## src/rtl/fetch_sequencer_pkg.sv

```systemverilog
// Shared fetch/decode definitions: widths, reset PC, sequencer states, skid payload.
package fetch_sequencer_pkg;

  localparam int unsigned PC_W = 11;
  localparam int unsigned IW   = 32;

  localparam logic [PC_W-1:0] DEFAULT_RESET_PC = PC_W'(0);

  typedef enum logic [1:0] {
    BOOT       = 2'd0,
    RUN        = 2'd1,
    WAIT_REDIR = 2'd2,
    STOPPED    = 2'd3
  } fetch_state_e;

  // One instruction together with the address it was fetched from.
  typedef struct packed {
    logic [IW-1:0]   ir;
    logic [PC_W-1:0] pc;
  } fetch_entry_t;

  // Sequential fetch address; the PC width makes the top address wrap to zero.
  function automatic logic [PC_W-1:0] pc_inc(input logic [PC_W-1:0] pc);
    return pc + PC_W'(1);
  endfunction

endpackage

```

## src/rtl/fetch_skid_buffer.sv

```systemverilog
// One-entry {IR, PC} holding register that absorbs the read in flight when the decoder stalls.
module fetch_skid_buffer
  import fetch_sequencer_pkg::*;
(
  input  logic            CLK,
  input  logic            N_RST,
  input  logic            load,
  input  logic [IW-1:0]   load_ir,
  input  logic [PC_W-1:0] load_pc,
  input  logic            unload,
  input  logic            flush,
  output logic            full,
  output logic [IW-1:0]   ir,
  output logic [PC_W-1:0] pc
);

  logic         full_q;
  logic         full_d;
  fetch_entry_t entry_q;
  fetch_entry_t entry_d;

  // Flush beats load beats unload; load and unload never coincide in the sequencer.
  always_comb begin
    full_d  = full_q;
    entry_d = entry_q;
    if (flush) begin
      full_d = 1'b0;
    end else if (load) begin
      full_d     = 1'b1;
      entry_d.ir = load_ir;
      entry_d.pc = load_pc;
    end else if (unload) begin
      full_d = 1'b0;
    end
  end

  // Entry state register.
  always_ff @(posedge CLK or negedge N_RST) begin
    if (!N_RST) begin
      full_q  <= 1'b0;
      entry_q <= '0;
    end else begin
      full_q  <= full_d;
      entry_q <= entry_d;
    end
  end

  assign full = full_q;
  assign ir   = entry_q.ir;
  assign pc   = entry_q.pc;

endmodule

```

## src/rtl/fetch_sequencer.sv

```systemverilog
// Instruction-fetch controller: owns the fetch PC, drives a synchronous-read IMEM and
// presents IR/PC/VALID to the decoder with stall skid, halt squash and redirect handling.
module fetch_sequencer
  import fetch_sequencer_pkg::*;
#(
  parameter logic [PC_W-1:0] RESET_PC = DEFAULT_RESET_PC
) (
  input  logic            CLK,
  input  logic            N_RST,
  output logic            IMEM_RE,
  output logic [PC_W-1:0] IMEM_ADDR,
  input  logic [IW-1:0]   IMEM_RDATA,
  output logic [IW-1:0]   IR,
  output logic [PC_W-1:0] PC,
  output logic            VALID,
  input  logic            STALL,
  input  logic            HALT,
  input  logic            REDIR_VALID,
  input  logic [PC_W-1:0] REDIR_PC,
  input  logic            REDIR_STOP,
  output logic            HALTED
);

  fetch_state_e    state_q;
  fetch_state_e    state_d;
  logic [PC_W-1:0] fetch_pc_q;
  logic [PC_W-1:0] fetch_pc_d;
  logic            pend_q;
  logic            pend_d;
  logic [PC_W-1:0] pend_pc_q;
  logic [PC_W-1:0] pend_pc_d;
  logic [IW-1:0]   ir_q;
  logic [IW-1:0]   ir_d;
  logic [PC_W-1:0] pc_q;
  logic [PC_W-1:0] pc_d;
  logic            valid_q;
  logic            valid_d;
  logic            halted_q;
  logic            halted_d;

  logic            imem_re_c;
  logic            adv_c;
  logic            skid_load_c;
  logic            skid_unload_c;
  logic            skid_flush_c;
  logic            skid_full;
  logic [IW-1:0]   skid_ir;
  logic [PC_W-1:0] skid_pc;

  fetch_skid_buffer u_skid (
    .CLK     (CLK),
    .N_RST   (N_RST),
    .load    (skid_load_c),
    .load_ir (IMEM_RDATA),
    .load_pc (pend_pc_q),
    .unload  (skid_unload_c),
    .flush   (skid_flush_c),
    .full    (skid_full),
    .ir      (skid_ir),
    .pc      (skid_pc)
  );

  // Next-state, issue gating and decoder-register update.
  always_comb begin
    state_d       = state_q;
    fetch_pc_d    = fetch_pc_q;
    pend_pc_d     = pend_pc_q;
    ir_d          = ir_q;
    pc_d          = pc_q;
    valid_d       = valid_q;
    halted_d      = halted_q;
    imem_re_c     = 1'b0;
    skid_load_c   = 1'b0;
    skid_unload_c = 1'b0;
    skid_flush_c  = 1'b0;
    adv_c         = ~valid_q | ~STALL;

    unique case (state_q)
      BOOT: begin
        state_d    = RUN;
        fetch_pc_d = RESET_PC;
        valid_d    = 1'b0;
      end

      RUN: begin
        if (REDIR_VALID) begin
          // The redirect is older than anything in IR/skid/flight, so all of it is dropped.
          valid_d      = 1'b0;
          skid_flush_c = 1'b1;
          if (REDIR_STOP) begin
            state_d  = STOPPED;
            halted_d = 1'b1;
          end else begin
            fetch_pc_d = REDIR_PC;
          end
        end else if (HALT) begin
          valid_d      = 1'b0;
          skid_flush_c = 1'b1;
          state_d      = WAIT_REDIR;
        end else begin
          // At most one read may be in flight while the decoder is stalled.
          imem_re_c = ~(valid_q & STALL) & ~skid_full;
          if (imem_re_c) begin
            fetch_pc_d = pc_inc(fetch_pc_q);
            pend_pc_d  = fetch_pc_q;
          end
          if (adv_c) begin
            if (skid_full) begin
              ir_d          = skid_ir;
              pc_d          = skid_pc;
              valid_d       = 1'b1;
              skid_unload_c = 1'b1;
            end else if (pend_q) begin
              ir_d    = IMEM_RDATA;
              pc_d    = pend_pc_q;
              valid_d = 1'b1;
            end else begin
              valid_d = 1'b0;
            end
          end else if (pend_q) begin
            skid_load_c = 1'b1;
          end
        end
      end

      WAIT_REDIR: begin
        valid_d = 1'b0;
        if (REDIR_VALID) begin
          if (REDIR_STOP) begin
            state_d  = STOPPED;
            halted_d = 1'b1;
          end else begin
            fetch_pc_d = REDIR_PC;
            state_d    = RUN;
          end
        end
      end

      STOPPED: begin
        valid_d  = 1'b0;
        halted_d = 1'b1;
      end

      default: begin
        state_d = BOOT;
        valid_d = 1'b0;
      end
    endcase

    pend_d = imem_re_c;
  end

  // Sequencer state, fetch PC, in-flight tracking and decoder-facing registers.
  always_ff @(posedge CLK or negedge N_RST) begin
    if (!N_RST) begin
      state_q    <= BOOT;
      fetch_pc_q <= RESET_PC;
      pend_q     <= 1'b0;
      pend_pc_q  <= RESET_PC;
      ir_q       <= '0;
      pc_q       <= '0;
      valid_q    <= 1'b0;
      halted_q   <= 1'b0;
    end else begin
      state_q    <= state_d;
      fetch_pc_q <= fetch_pc_d;
      pend_q     <= pend_d;
      pend_pc_q  <= pend_pc_d;
      ir_q       <= ir_d;
      pc_q       <= pc_d;
      valid_q    <= valid_d;
      halted_q   <= halted_d;
    end
  end

  assign IMEM_RE   = imem_re_c;
  assign IMEM_ADDR = fetch_pc_q;
  assign IR        = ir_q;
  assign PC        = pc_q;
  assign VALID     = valid_q;
  assign HALTED    = halted_q;

endmodule
```

## config.mk

```make
export PLATFORM = ihp-sg13g2
export DESIGN_NAME = fetch_sequencer
export DESIGN_NICKNAME = d
export VERILOG_FILES = /design/src/rtl/fetch_sequencer_pkg.sv /design/src/rtl/fetch_skid_buffer.sv /design/src/rtl/fetch_sequencer.sv
export SDC_FILE = /design/constraint.sdc
export NUM_CORES = 1
export LEC_CHECK = 0
export ABC_AREA = 0
export BUFFER_PORTS_ARGS = -buffer_cell sg13g2_buf_4
export CAP_MARGIN = 5
export CORE_AREA = 18 18 193 213
export DETAILED_ROUTE_END_ITERATION = 10
export DIE_AREA = 0 0 211 231
export PLACE_DENSITY_LB_ADDON = 0.05
export SETUP_SLACK_MARGIN = 0.05
export SYNTH_ARGS = -nofsm -noshare
export SYNTH_HDL_FRONTEND = slang
export SYNTH_SLANG_ARGS = --single-unit
```

## constraint.sdc

```tcl
create_clock -name CLK -period 1.2 [get_ports CLK]
set_input_delay 0.3 -clock CLK [delete_from_list [all_inputs] [get_ports CLK]]
set_output_delay 0.3 -clock CLK [all_outputs]
set_load 0.005 [all_outputs]
```

Word-level counts from Yosys, hierarchy flattened. Index checks and enable logic that the tools add are counted.

RAM bits: 0. Bits in latches: 0. Logic and storage cells: 89. Bits in read-only memories: 0. Flip-flop bits (word level): 114. Memories kept: 0. Input port bits: 49.

Multipliers: 0. Bitwise logic cells: 10. Mux-type cells: 43. Divide/modulo/power cells: 0. Add/subtract/negate cells: 1. Shifts and indexed selects: 0. Reduce and logical (&&, ||, !) cells: 13. Order comparisons: 0. Eq/ne operators: 11.

Operators with widths (number): 11-bit 2-to-1 mux (7); 32-bit 2-to-1 mux (2); 11-bit case mux with 3 select lines (1); 1-bit 2-to-1 mux (25); 3-bit inequality test (second input constant) (4); 4-bit AND reduction (3); 11-bit by 1-bit adder with 11-bit output (second input constant) (1); 2-bit 2-to-1 mux (5); 1-bit NOT (7); 2-bit case mux with 3 select lines (1); 3-bit nonzero test (2); 5-bit AND reduction (1); 2-bit == test (second input constant) (2); 2-bit by 1-bit inequality test with 1-bit output (second input constant) (2); 4-bit inequality test (second input constant) (1); 1-bit case mux with 2 select lines (2); 2-bit nonzero test (2); 3-bit AND reduction (1); 3-bit OR reduction (1); 1-bit AND (2); 2-bit by 1-bit == test with 1-bit output (second input constant) (1); 2-bit logical NOT (1); 2-bit inequality test (second input constant) (1); 2-bit AND reduction (1); 2 further kinds (2).

Longest topological paths before layout.
Depth after elaboration: 9. Mapped depth: 9. Mapped depth without buffers: 5.

Cells and area by module. From an unflattened synthesis, not the netlist that was laid out.

Cells, all modules: 496. Area, all modules: 9617.8 sq um.

Modules (own cells, without submodules): fetch_sequencer (area each 6435.3 sq um, cells each 400, seq. area each 3429.2 sq um, times used 1); fetch_skid_buffer (area each 3182.5 sq um, cells each 96, seq. area each 2155.5 sq um, times used 1).

Worst setup path before layout. OpenSTA, ideal clock, no wires.

Path type: input to register. Start: input REDIR_VALID. End: register u_skid.entry_q, in the netlist u_skid.pc[0]. Setup slack: 97 ps. Stages: 7. Buffers on the path: 3. Arrival: 981 ps. Data required time: 1078 ps. Cells stage by stage: buf_4 > nor2_2 > nand2_2 > nor3_2 > buf_8 > buf_16 > mux2_1.

Word-level cells in the longest chain between the ends: 4. Elaborated cells between the ends (all ways): 6.

RTL lines: start, declared (line fetch_sequencer.sv:18) `input logic REDIR_VALID,`; 1-bit 2-to-1 mux (line fetch_sequencer.sv:86) `if (REDIR_VALID) begin`; 1-bit 2-to-1 mux (line fetch_sequencer.sv:78) `unique case (state_q)`; 1-bit NOT (no source line); 2-bit AND reduction (no source line) (*); end signal, assigned (line fetch_skid_buffer.sv:44) `entry_q <= entry_d;`; end, declared (line fetch_skid_buffer.sv:19) `fetch_entry_t entry_q;`.

Mark *: on every way between the ends. The rest lies on a longest branch, timed or not. A chain may end at the register's enable or synchronous reset.

Worst setup path after layout.
Start: register state_q[0]. End: output IMEM_RE.

Word-level cells in the longest chain between the ends: 2.

RTL lines: start, declared (line fetch_sequencer.sv:24) `fetch_state_e state_q;`; start signal, assigned (line fetch_sequencer.sv:165) `state_q <= state_d;`; 2-bit by 1-bit == test with 1-bit output (line fetch_sequencer.sv:78); 1-bit 2-to-1 mux (line fetch_sequencer.sv:78); end, declared (line fetch_sequencer.sv:10) `output logic IMEM_RE,`.

Every way passes these cells.

==> impl_metrics.toml <==
[die]
coreArea_um2 = 33700
initial_core_util_pct = 29.5
dieArea_um2 = 48700
die_h_um = 231
die_x_um = 211
ioPinCount = 106
rows = 51
n_tap_cell = 0

[global_route]
grt_pass1_wl_um = 32100
grt_antenna_before_repair = 0
first_global_vias = 4620
grt_max_degree = 17
grt_util_all_layers_pct = 5.87
grt.overflow.total = 0

[route]
num_vias = 4166
drt-wirelength-per-cell_um = 28.3
drtIter0Drc = 95
first_pass_iters = 4
drc = 0
wirelength_um = 20700
wl_metal2_um = 10600
highest_layer = "Metal4"
metal3_length_um = 10100
metal4_length_um = 31
postRouteAntennaNets = 0
via_per_inst = 5.70

[logic_synthesis]
synth_top_area_share_pct = 56.2
synthCells = 493
yosysSeqAreaShare_pct = 56.2
ys.flop_type = "dfrbpq_1"
yosys_warnings = 1
avgSynthCellArea_um2 = 20.1
synth_area_leader_cell = "dfrbpq_1"
ys_types = 33
syn_nets = 542
synth_area_leaders = "dfrbpq_1 (56%), mux2_1 (10%), a21oi_1 (9.2%), buf_8 (4.5%), nor2b_1 (4.5%)"
synth-seq-cells = 114
synth_area_um2 = 9930

[place]
place_congestion = 0.505
preCtsSetupSlack_ps = -483
placed_area_um2 = 11800
port_buffers = 105
dp_hpwl_um = 15400

[sta]
rsz0062_at_grt = "yes"
skew_ps = 3.09
fin_crit_sh_pct = 105
worst_pin_slew_ps = 235
fin_ws_ps = -60.2
drv_slew = 0
timing_hold_violations_final = 0
period_needed_ps = 1260
relSlewSlack_pct = 90.6
setup_viol = 54
fmax_mhz = 794
worst_hold_slack_ps = 131
drv_fanout = 1
fin_tns_setup_ps = -1500

[pwr]
leakagePower_nw = 1360
power.density_nw_per_um2 = 829
peakVddDrop_mv = 10.9

[status]
violations = "fanout limit, setup timing"
status = "finished with violations"

[critical_path]
r2r_end = "u_skid.ir[27]"
r2r-start = "state_q[0]"
endpoint_kind = "primary output"
worstPathMaxFanout = 3
regToRegSetupSlack_ps = -50
critical_path_class = "register to primary output"
cp_num_buf_inv = 3
worst_path_dominant_cell_family = "simple AND/OR/NAND/NOR gates"
critical_path_required_ps = 900
critPathMaxStageDelay_ps = 170
cp_cell_sequence = "nor2b_2 -> nand3_1 -> buf_4 -> inv_4 -> buf_8"
critical_path.slowest_cell = "dfrbpq_1"
cp_data_arrival_time_ps = 960
r2r_cells = 9
worst_setup_path_start_kind = "register"

[layout]
nets = 768
layout-drive-gt1-share_pct = 35.2
antennaDiodeCount = 0
fillers = 2036
utilization_pct = 41.5
final_cell_mix = "dfrbpq_1 (112), buf_4 (111), a21oi_1 (91)"
final_area_um2 = 14000
area_delta_synth_final_pct = 40.9
final_common_cell = "dfrbpq_1"

[clocking]
cts_root_buf = "buf_8"
cts_buffer_depth = 3
clk_latency_ps = 360
cts_sinks = 114
clk_pin_slew_ps = 20
numCtsBuffers = 49
cts_tree = "built"
htree_num_levels = 5

[worst_hold_path]
min_to = "u_skid.ir[29]"
min_from = "IMEM_RDATA[29]"
holdPathStages = 2
hp-class = "input port to register"

[run]
drv_cap = 0
area by class of cell:
cell class	instances	area, um2	share of cell area [%]
Sequential cell	114	5590	39.9
Multi-Input combinational cell	334	3630	26.0
Timing Repair Buffer	213	3150	22.5
Clock buffer	49	1500	10.7
Clock inverter	14	76.2	0.545
Inverter	7	43.5	0.311
through the flow:
stage               std cells  power, mW
floorplan                 493       5.68
global placement          649       6.11
detailed placement        650       6.11
CTS                       719       11.7
global route              731       12.0
finish                    731       11.6
registers in the layout, summed over array words and instances (netlist names):
| register | count |
|---|---|
| pend_q | 1 |
| pend_pc_q | 11 |
| u_skid.full | 1 |
| PC | 11 |
| IR | 32 |
| u_skid.pc | 11 |
| u_skid.ir | 32 |
| VALID | 1 |
| IMEM_ADDR | 11 |
| HALTED | 1 |
| state_q | 2 |
layer usage:
layer   track usage (%)  vias to the layer above
Metal1                -                     2270
Metal2             13.4                     1884
Metal3             10.3                       12
Metal4                0                        0
Metal5                0                        -
worst register-to-register path: cells and delay by family, from the launching register on:
family / cells / stage delay, ps
buf+inv: 5 / 480
flops: 1 / 170
simple gates: 3 / 320
mux: 1 / 150
how the worst max path moves through the flow:
stage                           start       endpoint  depth (start not counted)
after global placement          STALL   pend_pc_q[0]                          6
after global routing       state_q[0]  u_skid.ir[27]                          9
after CTS                  state_q[0]        IMEM_RE                          5
after detailed placement  REDIR_VALID          PC[9]                         10
final                      state_q[0]        IMEM_RE                          5
after floorplan           REDIR_VALID   u_skid.pc[0]                          7
synth_stat cells (4+ instances only):
cell / number
dfrbpq_1: 114
nand3_1: 5
o21ai_1: 23
buf_16: 4
nor2b_1: 49
nand2_1: 9
buf_4: 5
buf_8: 19
buf_1: 8
a22oi_1: 8
inv_1: 7
mux2_1: 55
nor2_1: 55
a21oi_1: 101
report_power, final:
group	switching, mW	internal (mW)
Combinational	0.287	0.372
Clock	1.54	3.98
Sequential	0.0758	5.35
what timing repair did:
| item | in CTS | in global routing |
|---|---|---|
| pin swaps | 3 | 1 |
| hold buffers | 0 | 0 |
| setup buffers | 6 | 12 |
| setup endpoints to repair | 38 | 95 |
| gates resized for setup | 27 | 36 |
cell families after synthesis:
family | count (synthesis) | synth area share (%)
AND/OR/NAND/NOR | 141 | 12.3
multiplexers | 58 | 10.6
flip-flops | 114 | 56.2
AO/OA/AOI/OAI | 135 | 12.6
buffers and inverters | 45 | 8.22
Power figures use the tool's default switching activity.
